==> config.mk <==
export PLATFORM = ihp-sg13g2
export DESIGN_NAME = ahb_mas_arb
export DESIGN_NICKNAME = d
export VERILOG_FILES = /design/src/rtl/ahb_mas_arb.sv
export SDC_FILE = /design/constraint.sdc
export NUM_CORES = 1
export LEC_CHECK = 0
export BUFFER_PORTS_ARGS = -buffer_cell sg13g2_buf_2
export CELL_PAD_IN_SITES_DETAIL_PLACEMENT = 0
export CELL_PAD_IN_SITES_GLOBAL_PLACEMENT = 2
export CORE_MARGIN = 24
export CORE_UTILIZATION = 24
export CTS_BUF_LIST = sg13g2_buf_4 sg13g2_buf_8
export DETAILED_ROUTE_END_ITERATION = 16
export PLACE_DENSITY_LB_ADDON = 0.1
export SLEW_MARGIN = 20
export SYNTH_ARGS = -nofsm -noshare
export SYNTH_HDL_FRONTEND = slang
export SYNTH_SLANG_ARGS = --single-unit
==> constraint.sdc <==
create_clock -name hclk -period 1.5 [get_ports hclk]
set_input_delay 0.3 -clock hclk [delete_from_list [all_inputs] [get_ports hclk]]
set_output_delay 0.3 -clock hclk [all_outputs]
set_load 0.03 [all_outputs]
==> src/rtl/ahb_mas_arb.sv <==
// Two-requester AHB-Lite master: round-robin arbitration, SINGLE/INCR4 bursts, error abort.
// Define AHB_MAS_ARB_HWSTRB_EN to add the hwstrb byte-strobe output.
module ahb_mas_arb #(
   parameter int ADDRWIDTH = 32,
   parameter int DATAWIDTH = 32
) (
   input  logic                 hclk,
   input  logic                 hreset,
   input  logic                 req0_valid,
   output logic                 req0_ready,
   input  logic [ADDRWIDTH-1:0] req0_addr,
   input  logic                 req0_write,
   input  logic [2:0]           req0_size,
   input  logic                 req0_incr4,
   input  logic [DATAWIDTH-1:0] req0_wdata,
   output logic                 req0_wack,
   output logic                 rsp0_valid,
   output logic [DATAWIDTH-1:0] rsp0_data,
   output logic                 rsp0_done,
   output logic                 rsp0_err,
   input  logic                 req1_valid,
   output logic                 req1_ready,
   input  logic [ADDRWIDTH-1:0] req1_addr,
   input  logic                 req1_write,
   input  logic [2:0]           req1_size,
   input  logic                 req1_incr4,
   input  logic [DATAWIDTH-1:0] req1_wdata,
   output logic                 req1_wack,
   output logic                 rsp1_valid,
   output logic [DATAWIDTH-1:0] rsp1_data,
   output logic                 rsp1_done,
   output logic                 rsp1_err,
   output logic [ADDRWIDTH-1:0] haddr,
   output logic [1:0]           htrans,
   output logic [2:0]           hburst,
   output logic [2:0]           hsize,
   output logic                 hwrite,
   output logic [DATAWIDTH-1:0] hwdata,
`ifdef AHB_MAS_ARB_HWSTRB_EN
   output logic [DATAWIDTH/8-1:0] hwstrb,
`endif
   input  logic [DATAWIDTH-1:0] hrdata,
   input  logic                 hready,
   input  logic                 hresp,
   output logic [1:0]           dbg_state
);

   // Requester handshake: reqN_ready pulses in the single IDLE cycle a command is
   // taken; the command is latched then and reqN_valid is ignored until done.
   localparam logic [2:0] MAX_SIZE   = 3'($clog2(DATAWIDTH/8));
   localparam logic [1:0] TRANS_IDLE = 2'b00;
   localparam logic [1:0] TRANS_NSEQ = 2'b10;
   localparam logic [1:0] TRANS_SEQ  = 2'b11;

   typedef enum logic [1:0] {
      S_IDLE = 2'd0,
      S_ADDR = 2'd1,
      S_DATA = 2'd2,
      S_ERR  = 2'd3
   } state_t;

   state_t               state_q, state_d;
   logic                 gnt_q, last_q;
   logic [ADDRWIDTH-1:0] addr_q;
   logic                 write_q;
   logic [2:0]           size_q;
   logic                 incr4_q;
   logic [1:0]           beat_q;
   logic                 dph_q;

   logic grant, gnt_d, accept, dp_done, done, err;
   logic illegal, last_beat, wr_ack, rd_vld;
   logic [DATAWIDTH-1:0] wdata_sel;

   assign illegal   = (size_q > MAX_SIZE);
   assign last_beat = incr4_q ? (beat_q == 2'd3) : 1'b1;

   always_comb begin
      state_d = state_q;
      grant   = 1'b0;
      gnt_d   = gnt_q;
      accept  = 1'b0;
      dp_done = 1'b0;
      done    = 1'b0;
      err     = 1'b0;
      htrans  = TRANS_IDLE;
      case (state_q)
         S_IDLE: begin
            if (req0_valid || req1_valid) begin
               grant   = 1'b1;
               gnt_d   = (req0_valid && req1_valid) ? ~last_q : req1_valid;
               state_d = S_ADDR;
            end
         end
         S_ADDR: begin
            if (illegal) begin
               done    = 1'b1;
               err     = 1'b1;
               state_d = S_IDLE;
            end else if (dph_q && hresp && !hready) begin
               state_d = S_ERR;
            end else begin
               htrans = (beat_q == 2'd0) ? TRANS_NSEQ : TRANS_SEQ;
               if (hready) begin
                  accept  = 1'b1;
                  dp_done = dph_q;
                  if (last_beat) state_d = S_DATA;
               end
            end
         end
         S_DATA: begin
            if (hresp && !hready) begin
               state_d = S_ERR;
            end else if (hready) begin
               dp_done = 1'b1;
               done    = 1'b1;
               state_d = S_IDLE;
            end
         end
         S_ERR: begin
            if (hready) begin
               done    = 1'b1;
               err     = 1'b1;
               state_d = S_IDLE;
            end
         end
      endcase
   end

   always_ff @(posedge hclk or posedge hreset) begin
      if (hreset) begin
         state_q <= S_IDLE;
         gnt_q   <= 1'b0;
         last_q  <= 1'b1;
         addr_q  <= '0;
         write_q <= 1'b0;
         size_q  <= 3'd0;
         incr4_q <= 1'b0;
         beat_q  <= 2'd0;
         dph_q   <= 1'b0;
      end else begin
         state_q <= state_d;
         if (grant) begin
            gnt_q   <= gnt_d;
            last_q  <= gnt_d;
            addr_q  <= gnt_d ? req1_addr  : req0_addr;
            write_q <= gnt_d ? req1_write : req0_write;
            size_q  <= gnt_d ? req1_size  : req0_size;
            incr4_q <= gnt_d ? req1_incr4 : req0_incr4;
            beat_q  <= 2'd0;
         end else if (accept && !last_beat) begin
            beat_q <= beat_q + 2'd1;
            addr_q <= addr_q + (ADDRWIDTH'(1) << size_q);
         end
         // A data phase is outstanding from each address acceptance until the burst ends.
         if (accept) dph_q <= 1'b1;
         else if (state_d == S_IDLE || state_d == S_ERR) dph_q <= 1'b0;
      end
   end

   assign wdata_sel = gnt_q ? req1_wdata : req0_wdata;
   assign wr_ack    = dp_done && write_q;
   assign rd_vld    = dp_done && !write_q;

   assign haddr     = addr_q;
   assign hburst    = incr4_q ? 3'b011 : 3'b000;
   assign hsize     = size_q;
   assign hwrite    = write_q;
   assign hwdata    = (dph_q && write_q) ? wdata_sel : '0;
   assign dbg_state = state_q;

   assign req0_ready = grant && !hreset && !gnt_d;
   assign req1_ready = grant && !hreset && gnt_d;
   assign req0_wack  = wr_ack && !gnt_q;
   assign req1_wack  = wr_ack && gnt_q;
   assign rsp0_valid = rd_vld && !gnt_q;
   assign rsp1_valid = rd_vld && gnt_q;
   assign rsp0_data  = (rd_vld && !gnt_q) ? hrdata : '0;
   assign rsp1_data  = (rd_vld && gnt_q) ? hrdata : '0;
   assign rsp0_done  = done && !gnt_q;
   assign rsp1_done  = done && gnt_q;
   assign rsp0_err   = err && !gnt_q;
   assign rsp1_err   = err && gnt_q;

`ifdef AHB_MAS_ARB_HWSTRB_EN
   localparam int NBYTES = DATAWIDTH/8;
   logic [ADDRWIDTH-1:0] dp_addr_q;
   logic [ADDRWIDTH-1:0] dp_off;

   always_ff @(posedge hclk or posedge hreset) begin
      if (hreset) dp_addr_q <= '0;
      else if (accept) dp_addr_q <= addr_q;
   end

   assign dp_off = dp_addr_q & ADDRWIDTH'(NBYTES-1);

   // Byte lane b is enabled when it lies in the same size-aligned block as the beat address.
   always_comb begin
      hwstrb = '0;
      if (dph_q && write_q) begin
         for (int b = 0; b < NBYTES; b++) begin
            hwstrb[b] = ((ADDRWIDTH'(b) >> size_q) == (dp_off >> size_q));
         end
      end
   end
`endif

endmodule

==> impl_metrics.csv, run 1 <==
group,metric,value,unit
run_status,outcome,"complete, but fails checks",
run_status,violations,"negative setup slack",
critical_path,path_class,"flop to output port",
critical_path,cp.arrival,1260,ps
synth,syn_area_per_cell,12.1,µm²
detailed_routing,wirelength,36.0,mm
sta,fin_crit_sh,104,%
floorplan,fp-row-count,46,
place,dp_hpwl,29.9,mm
sta,holdWs,297,ps
floorplan,dieArea,50700,µm²
floorplan,die_w,225,µm
layout,fin_area,12900,µm²
global_route,grt_max_degree,9,
sta,drv_slew,0,
synth,ys.flop_type,"dfrbpq_1",
detailed_routing,first_iter_violations,280,
layout,multi_input_area,4800,µm²
floorplan,ios,325,
layout,utilization,42.0,%
detailed_routing,drt-pass1-iter-count,4,
critical_path,crit_path_max_fanout,8,
synth,syn_area,7520,µm²
global_route,antenna_found_initial,0,
sta,setup_violations,62,
power_and_ir_drop,p_leak,1230,nW
cts,clockRootBuffer,"buf_8",
cts,cts-htree-levels,3,
sta,tightestPinTransition,261,ps
floorplan,taps,0,
worst_hold_path,hold_path.class,"flop to flop",
sta,slew_headroom,89.6,%
floorplan,dieHeight,225,µm
place,place_congestion,0.667,
critical_path,cp.required,1200,ps
sta,skew,5.01,ps
cts,cts.sinks,44,
layout,final_cell_count_no_fill,1055,
place,dp_slack,-13.3,ps
sta,max_freq,639,MHz
synth,yosys_warnings,1,
job,max_cap_viol_count,0,
layout,nFillCells,1981,
detailed_routing,ant_nets,0,
power_and_ir_drop,p_total,8.21,mW
layout,syn2layout_area_growth,71.5,%
floorplan,coreArea,30700,µm²
cts,cts_buffer_depth,2,
synth,synth_cell_types,36,
place,placed_area,11100,µm²
synth,synth-seq-area-share,28.6,%
cts,cts_hold_buf,0,
cts,cts.reportedPaths.clkPinSlew,30,ps
place,placedCellCount,1021,
layout,regArea,2160,µm²
detailed_routing,drcViolationCount,0,
layout,n_antenna_cell,0,
place,numPortBuffers,323,
global_route,grt_use_total,9.03,%
critical_path,cp-start-kind,"flop",
detailed_routing,wl_per_cell,34.1,µm
floorplan,initial_utilization,24.5,%
synth,synth_fp_nets,799,
global_route,gr-total-overflow,0,
layout,final_nets,1226,
sta,tns,-2440,ps
sta,rsz0062_at_grt,"true",
cts,clock_latency,180,ps
cts,cts_buffers,9,
global_route,grt_pass1_vias,6105,
cts,cts_tree,"built",
global_route,grt_pass1_wl,50.5,mm
layout,layout-drive-gt1-share,45.1,%
detailed_routing,vias_per_cell,5.65,
power_and_ir_drop,ir_drop,7.93,mV
detailed_routing,via_count,5964,
critical_path,crit_path_end_kind,"output port",
sta,hold_violations,0,
synth,ys_seq_elements,44,
sta,period_minus_slack,1560,ps
power_and_ir_drop,p_per_area,636,nW/µm²
synth,syn_inst,623,
sta,fin_ws,-64.5,ps
sta,drv_fanout,0,
[cells by family (layout without fill, tap and decap cells)]
logic type | count (synthesis) | after routing | synth area share, %
AND/OR/NAND/NOR | 302 | 302 | 35.4
multiplexers | 5 | 5 | 1.47
buffers and inverters | 94 | 526 | 10.6
flip-flops | 44 | 44 | 28.6
other | 1 | 1 | 0.0965
AO/OA/AOI/OAI | 166 | 166 | 21.7
XOR/XNOR | 11 | 11 | 2.12
[cells in the mapped netlist, types with 2 or more instances]
master    number  share of area [%]
a21o_1         9                1.5
nand3_1       10                1.2
nor2_1        29                2.8
a221oi_1      11                2.1
a22oi_1       17                2.5
and3_1         5               0.84
nor3_2         4               0.87
xor2_1         2               0.39
or2_1          8               0.96
o21ai_1       69                8.3
and2_1        78                9.4
nand2_1       89                8.6
inv_1         33                2.4
nor2b_1        7               0.84
buf_2         19                2.3
a21oi_1       59                7.1
buf_8          3               0.94
nand2b_1      23                2.8
nor4_1        11                1.6
and4_1         6                1.2
nor3_1        18                2.2
buf_1         31                3.0
buf_4          7                1.4
mux2_1         4               0.96
nand4_1        8                1.2
xnor2_1        9                1.7
dfrbpq_1      44                 29
or3_1          2               0.34
[flip-flops by register name, indices dropped and copies added (netlist names)]
signal and cells:
haddr 32, hsize 3, beat_q 2, dbg_state 2, dph_q 1, gnt_q 1
hwrite 1, incr4_q 1, last_q 1
[final timing paths]
check,depth (start not counted),slack (ps),end,from
worst max-delay path,9,-60,rsp1_data[10],hsize[0]
worst min-delay path,2,300,beat_q[1],beat_q[1]
worst max register to register,11,0,haddr[23],hsize[0]
worst min register to register,2,300,beat_q[1],beat_q[1]
max in group asynchronous,3,700,haddr[13],hreset
min in group asynchronous,2,510,haddr[21],hreset
[per-layer routing]
| metal | up-vias | GRT usage [%] | wire length [µm] |
|---|---|---|---|
| Metal1 | 2999 | - | - |
| Metal2 | 2856 | 20.5 | 17300 |
| Metal3 | 107 | 16.0 | 18200 |
| Metal4 | 2 | 0.0344 | 563 |
| Metal5 | - | 0 | 2 |
[worst max-delay path: stages, from the launching register on]
cell and delay [ps]:
dfrbpq_2 190, a21oi_2 90, nand2_2 70, o21ai_1 120, nand2_2 100, nor3_2 100
buf_8 120, buf_8 80, and2_2 120, buf_8 90
[final cells by class]
| class | instances | area share, % |
|---|---|---|
| clock inverters | 7 | 0.295 |
| clock buffers | 9 | 1.64 |
| inverters | 33 | 1.41 |
| repair buffers | 477 | 42.6 |
| flip-flops and latches | 44 | 16.8 |
| multi-input cells | 484 | 37.2 |
| tie cells | 1 | 0.0562 |
[what timing repair did]
| action | 4_1_cts | 5_1_grt |
|---|---|---|
| endpoints found under the hold margin | 0 | 0 |
| pin swaps | 44 | 25 |
| gates resized for setup | 157 | 63 |
| setup buffers | 14 | 12 |
| setup endpoints to repair | 84 | 135 |
[power breakdown]
group / internal (mW) / switching, mW
clock: 0.455 / 0.343
combinational: 1.98 / 2.86
sequential: 2.30 / 0.278
total: 4.73 / 3.48
[placed cells by master, fill, tap and decap left out, drive strengths merged, types with 4 or more instances in the layout]
cell    count
buf       486
nand2      89
and2       78
o21ai      69
a21oi      60
dfrbpq     44
inv        40
nor2       30
nand2b     23
nor3       22
a22oi      17
a221oi     11
nor4       11
nand3      10
a21o        9
xnor2       9
or2         8
nand4       8
nor2b       8
and4        6
and3        5
mux2        4
No activity file was read; power rests on OpenSTA's default activity.
==> run 2, diff against run 1 <==
--- a/config.mk
+++ b/config.mk
@@ -12,6 +12,7 @@
 export CORE_UTILIZATION = 24
 export CTS_BUF_LIST = sg13g2_buf_4 sg13g2_buf_8
 export DETAILED_ROUTE_END_ITERATION = 16
+export MAX_ROUTING_LAYER = Metal4
 export PLACE_DENSITY_LB_ADDON = 0.1
 export SLEW_MARGIN = 20
 export SYNTH_ARGS = -nofsm -noshare
==> run 2 against run 1 <==
Compared with the run above:
- the flow still finishes with violations (negative setup slack)
- sequential power barely moved
- utilization about the same
- fmax up 0.33%
- final area about the same
- worst setup slack improved by 5.2 ps
- wire length is 0.46% lower
- clock power is 0.5% lower
- global-route usage increased by 3.5 points
- hold slack better by 1.3 ps
- non-clock buffer count down 2
- total power shrank 0.17%
- sequential share of layout area about the same
- critical endpoint unchanged
- largest power group unchanged
==> impl_metrics.csv, run 2 (synthesis gave the netlist of run 1 again) <==
group,metric,value,unit
critical_path,crit_path_end_kind,"output port",
global_route,antenna_found_initial,0,
global_route,grt_max_degree,9,
power_and_ir_drop,switching_share,42.3,%
cts,clock_latency,180,ps
critical_path,cp.required,1200,ps
detailed_routing,first_iter_violations,309,
global_route,grt_pass1_vias,6132,
cts,clockRootBuffer,"buf_8",
floorplan,die_w,225,µm
sta,drv_fanout,0,
sta,max_freq,641,MHz
place,numPortBuffers,323,
layout,fin_area,12900,µm²
sta,tightestPinTransition,268,ps
sta,skew,4.19,ps
sta,fin_crit_sh,104,%
critical_path,cp.arrival,1260,ps
global_route,grt_pass1_wl,50.7,mm
place,placed_area,11100,µm²
critical_path,startpoint,"hsize[0]",
detailed_routing,via_count,5866,
detailed_routing,vias_per_cell,5.57,
sta,setup_violations,62,
critical_path,worstReg2RegStart,"hsize[0]",
layout,largest_register_ffs,32,
layout,final_common_cell,"buf_2",
layout,nFillCells,1983,
cts,cts_tree,"built",
detailed_routing,wl_per_cell,34.0,µm
detailed_routing,drt-pass1-iter-count,4,
detailed_routing,drcViolationCount,0,
layout,final_cell_mix,"buf_2, buf_8, buf_1, nand2_1, o21ai_1",
sta,rsz0062_at_grt,"true",
layout,final_cell_count_no_fill,1053,
cts,cts_buffers,9,
sta,hold_violations,0,
layout,syn2layout_area_growth,71.4,%
power_and_ir_drop,ir_drop,7.94,mV
floorplan,fp-row-count,46,
sta,tns,-2150,ps
place,dp_hpwl,29.9,mm
floorplan,dieHeight,225,µm
power_and_ir_drop,pwr-share-clk,9.7,%
power_and_ir_drop,p_sw,3.47,mW
run_status,violations,"negative setup slack",
global_route,grt_use_total,12.5,%
critical_path,crit_path_max_fanout,8,
layout,n_antenna_cell,0,
run_status,outcome,"complete, but fails checks",
job,max_cap_viol_count,0,
power_and_ir_drop,p_per_area,636,nW/µm²
global_route,gr-total-overflow,0,
floorplan,coreArea,30700,µm²
floorplan,dieArea,50700,µm²
power_and_ir_drop,p_total,8.20,mW
worst_hold_path,hold_path.class,"flop to flop",
cts,cts.sinks,44,
power_and_ir_drop,power_frac_seq,31.5,%
layout,utilization,42.0,%
critical_path,cp-start-kind,"flop",
layout,final_nets,1224,
sta,slew_headroom,89.3,%
worst_hold_path,hold_path.startpoint,"beat_q[1]",
cts,cts-htree-levels,3,
sta,period_minus_slack,1560,ps
detailed_routing,ant_nets,0,
power_and_ir_drop,p_leak,1230,nW
sta,fin_ws,-59.3,ps
floorplan,initial_utilization,24.5,%
floorplan,taps,0,
sta,drv_slew,0,
critical_path,path_class,"flop to output port",
detailed_routing,wirelength,35.8,mm
power_and_ir_drop,intPower,4.73,mW
place,placedCellCount,1021,
cts,cts_buffer_depth,2,
floorplan,ios,325,
place,place_congestion,0.844,
power_and_ir_drop,combinationalPowerShare,58.8,%
layout,layout-drive-gt1-share,45.0,%
cts,cts.reportedPaths.clkPinSlew,30,ps
run 2: cell types whose count changed in the layout (fill, tap and decap cells not counted):
cell / change
buf_4: +2
buf_2: -4
run 2: worst paths after layout:
check | to | depth (start not counted) | slack, ps
max in group asynchronous | haddr[12] | 3 | 690
min in group asynchronous | haddr[21] | 2 | 500
min | beat_q[1] | 2 | 300
max reg2reg | haddr[24] | 11 | 20
max | rsp1_data[10] | 9 | -60
min reg2reg | beat_q[1] | 2 | 300
run 2: layout make-up:
cell class	instances	area (µm²)	area share, %
clock buffers	9	212	1.65
clock inverters	7	38.1	0.295
inverters	33	181	1.41
multi-input cells	484	4800	37.2
flip-flops and latches	44	2160	16.8
tie cells	1	7.26	0.0563
repair buffers	475	5490	42.6
run 2: power by group through the flow:
stage / sequential (mW) / clock (mW) / combinational, mW
global route: 2.64 / 0.863 / 5.27
detailed placement: 2.62 / 0 / 4.37
CTS: 2.58 / 0.820 / 4.69
finish: 2.58 / 0.796 / 4.82
global placement: 2.60 / 0 / 4.35
floorplan: 2.95 / 0 / 2.35
run 2: per-stage QoR:
step                      hold WS (ps)  worst slack, ps
after floorplan                    273             14.5
after global placement             287             28.0
after detailed placement           287            -13.3
after CTS                          296            -69.3
after global routing               304             -153
final                              298            -59.3
run 2: per-layer routing:
layer	up-vias	wire, µm	track usage [%]	part of all wire (%)
Metal2	2782	17300	20.5	48
Metal5	-	0	-	0
Metal1	2993	-	-	-
Metal3	91	18000	16.0	50
Metal4	0	480	0.0774	1.3
run 2: timing repair:
item | 4_1_cts | 5_1_grt
setup buffers | 14 | 10
resized for setup | 157 | 60
pin swaps | 44 | 27
endpoints found under the hold margin | 0 | 0
hold buffers | 0 | 0
endpoints found under the setup margin | 84 | 135
run 2: critical path: stages (launching register included):
cell	delay, ps
dfrbpq_2	190
a21oi_2	90
nand2_2	70
o21ai_1	120
nand2_2	100
nor3_2	100
buf_8	120
buf_8	80
and2_2	120
buf_8	90
==> run 3, diff against run 2 <==
==> constraint.sdc (replaced) <==
create_clock -name hclk -period 1.6 [get_ports hclk]
set_input_delay 0.32 -clock hclk [delete_from_list [all_inputs] [get_ports hclk]]
set_output_delay 0.32 -clock hclk [all_outputs]
set_load 0.03 [all_outputs]
==> run 3 against run 2 <==
Compared with the run above:
- the flow still finishes with violations (negative setup slack)
- critical endpoint is now rsp1_data[6]
- sequential cell count did not move
- clock skew barely moved
- highest routed layer unchanged
- via count down 0.84%
- sequential share of layout area is 0.48 points higher
==> impl_metrics.csv, run 3 (synthesis gave the netlist of run 1 again) <==
group,metric,value,unit
run_status,outcome,"complete, but fails checks",
run_status,violations,"negative setup slack",
layout,final_common_cell,"buf_2",
global_route,grt_pass1_wl,49.2,mm
floorplan,fp-row-count,46,
sta,setup_violations,8,
place,numPortBuffers,323,
global_route,grt_use_total,12.0,%
layout,largest_register_ffs,32,
detailed_routing,wl_per_cell,33.8,µm
detailed_routing,metal4_length,577,µm
floorplan,initial_utilization,24.5,%
cts,cts-htree-levels,3,
layout,utilization,40.8,%
floorplan,dieArea,50700,µm²
power_and_ir_drop,intPower,4.32,mW
detailed_routing,top_layer,"Metal4",
sta,fin_crit_sh,101,%
critical_path,crit_path_end_kind,"output port",
cts,clockRootBuffer,"buf_8",
place,placed_area,10800,µm²
sta,skew,3.70,ps
sta,period_minus_slack,1620,ps
critical_path,cp.required,1280,ps
floorplan,coreArea,30700,µm²
sta,holdWs,296,ps
detailed_routing,first_iter_violations,217,
floorplan,dieHeight,225,µm
cts,cts.reportedPaths.clkPinSlew,30,ps
layout,syn2layout_area_growth,66.4,%
layout,n_antenna_cell,0,
layout,final_nets,1202,
critical_path,path_class,"flop to output port",
global_route,antenna_found_initial,0,
sta,max_freq,618,MHz
floorplan,taps,0,
floorplan,die_w,225,µm
detailed_routing,wl_metal3,17.1,mm
layout,fin_area,12500,µm²
power_and_ir_drop,pwr-share-clk,9.8,%
worst_hold_path,hold_path.class,"flop to flop",
global_route,grt_max_degree,9,
power_and_ir_drop,combinationalPowerShare,57.7,%
power_and_ir_drop,p_sw,3.17,mW
detailed_routing,wirelength,34.7,mm
cts,cts_buffer_depth,2,
power_and_ir_drop,power_frac_seq,32.5,%
critical_path,cp.arrival,1300,ps
sta,slew_headroom,89.5,%
sta,drv_fanout,0,
detailed_routing,via_count,5817,
sta,rsz0062_at_grt,"true",
sta,hold_violations,0,
sta,drv_slew,0,
place,place_congestion,0.840,
critical_path,cp-start-kind,"flop",
power_and_ir_drop,p_total,7.49,mW
detailed_routing,drt-pass1-iter-count,4,
detailed_routing,ant_nets,0,
detailed_routing,vias_per_cell,5.66,
cts,cts_tree,"built",
cts,clock_latency,180,ps
power_and_ir_drop,p_per_area,598,nW/µm²
power_and_ir_drop,ir_drop,5.27,mV
power_and_ir_drop,switching_share,42.3,%
detailed_routing,wl_metal2,17.1,mm
detailed_routing,drcViolationCount,0,
global_route,grt_pass1_vias,5974,
sta,tightestPinTransition,262,ps
layout,nFillCells,1990,
sta,fin_ws,-17.1,ps
global_route,gr-total-overflow,0,
layout,layout-drive-gt1-share,40.9,%
critical_path,crit_path_max_fanout,8,
cts,cts_hold_buf,0,
layout,final_cell_mix,"buf_2, nand2_1, buf_8, buf_1, o21ai_1",
cts,cts_buffers,9,
floorplan,ios,325,
place,dp_hpwl,28.8,mm
job,max_cap_viol_count,0,
power_and_ir_drop,p_leak,1240,nW
cts,cts.sinks,44,
run 3: changes by cell type in the layout (fill, tap and decap cells not counted), sizes merged:
cell	change
inv	-3
buf	-22
run 3: layer usage:
metal | global-route usage [%] | vias to the layer above
Metal1 | - | 2950
Metal2 | 19.9 | 2740
Metal3 | 15.3 | 127
Metal4 | 0.0602 | 0
Metal5 | - | -
run 3: stage by stage:
step           cells  TNS, ps  setup WS [ps]
3_5_place_dp     998    -92.7          -33.6
3_3_place_gp     998        0           1.97
4_1_cts         1025    -1560          -46.7
2_1_floorplan    623        0           21.9
6_report        1028    -47.8          -17.1
5_1_grt         1028    -5360           -107
run 3: final cells by class:
class	instances	area [µm²]	share of cell area, %
repair buffers	453	5230	41.8
clock buffers	9	212	1.70
flip-flops and latches	44	2160	17.3
multi-input cells	484	4700	37.6
inverters	33	180	1.43
clock inverters	4	21.8	0.174
tie cells	1	7.26	0.0580
run 3: path summary, 6_finish.rpt:
check,from,end,slack [ps],depth (start not counted)
setup / recovery,hsize[0],rsp1_data[6],-20,10
hold / removal,beat_q[1],beat_q[1],300,2
setup reg to reg,hsize[0],haddr[24],30,10
hold reg to reg,beat_q[1],beat_q[1],300,2
max in group asynchronous,hreset,haddr[3],670,4
min in group asynchronous,hreset,haddr[8],550,2
run 3: repair_timing:
item / in CTS / in global routing
endpoints found under the setup margin: 71 / 103
resized for setup: 141 / 57
hold endpoints to repair: 0 / 0
setup buffers: 14 / 6
pin swaps: 59 / 21
run 3: power by group through the flow:
| stage | Clock [mW] | Sequential [mW] | Combinational, mW |
|---|---|---|---|
| final | 0.734 | 2.44 | 4.32 |
| after global routing | 0.801 | 2.49 | 4.74 |
| after CTS | 0.759 | 2.44 | 4.25 |
| after detailed placement | 0 | 2.45 | 3.98 |
| after global placement | 0 | 2.44 | 3.97 |
| after floorplan | 0 | 2.76 | 2.19 |
run 3: critical path, cell delays in order, from the launching register on:
cell and delay [ps]:
dfrbpq_2 180, a21oi_2 80, nand2_2 60, o21ai_1 120, nand2_2 110, nor3_2 110, buf_8 110, buf_16 70
buf_8 70, and2_1 110, buf_8 90
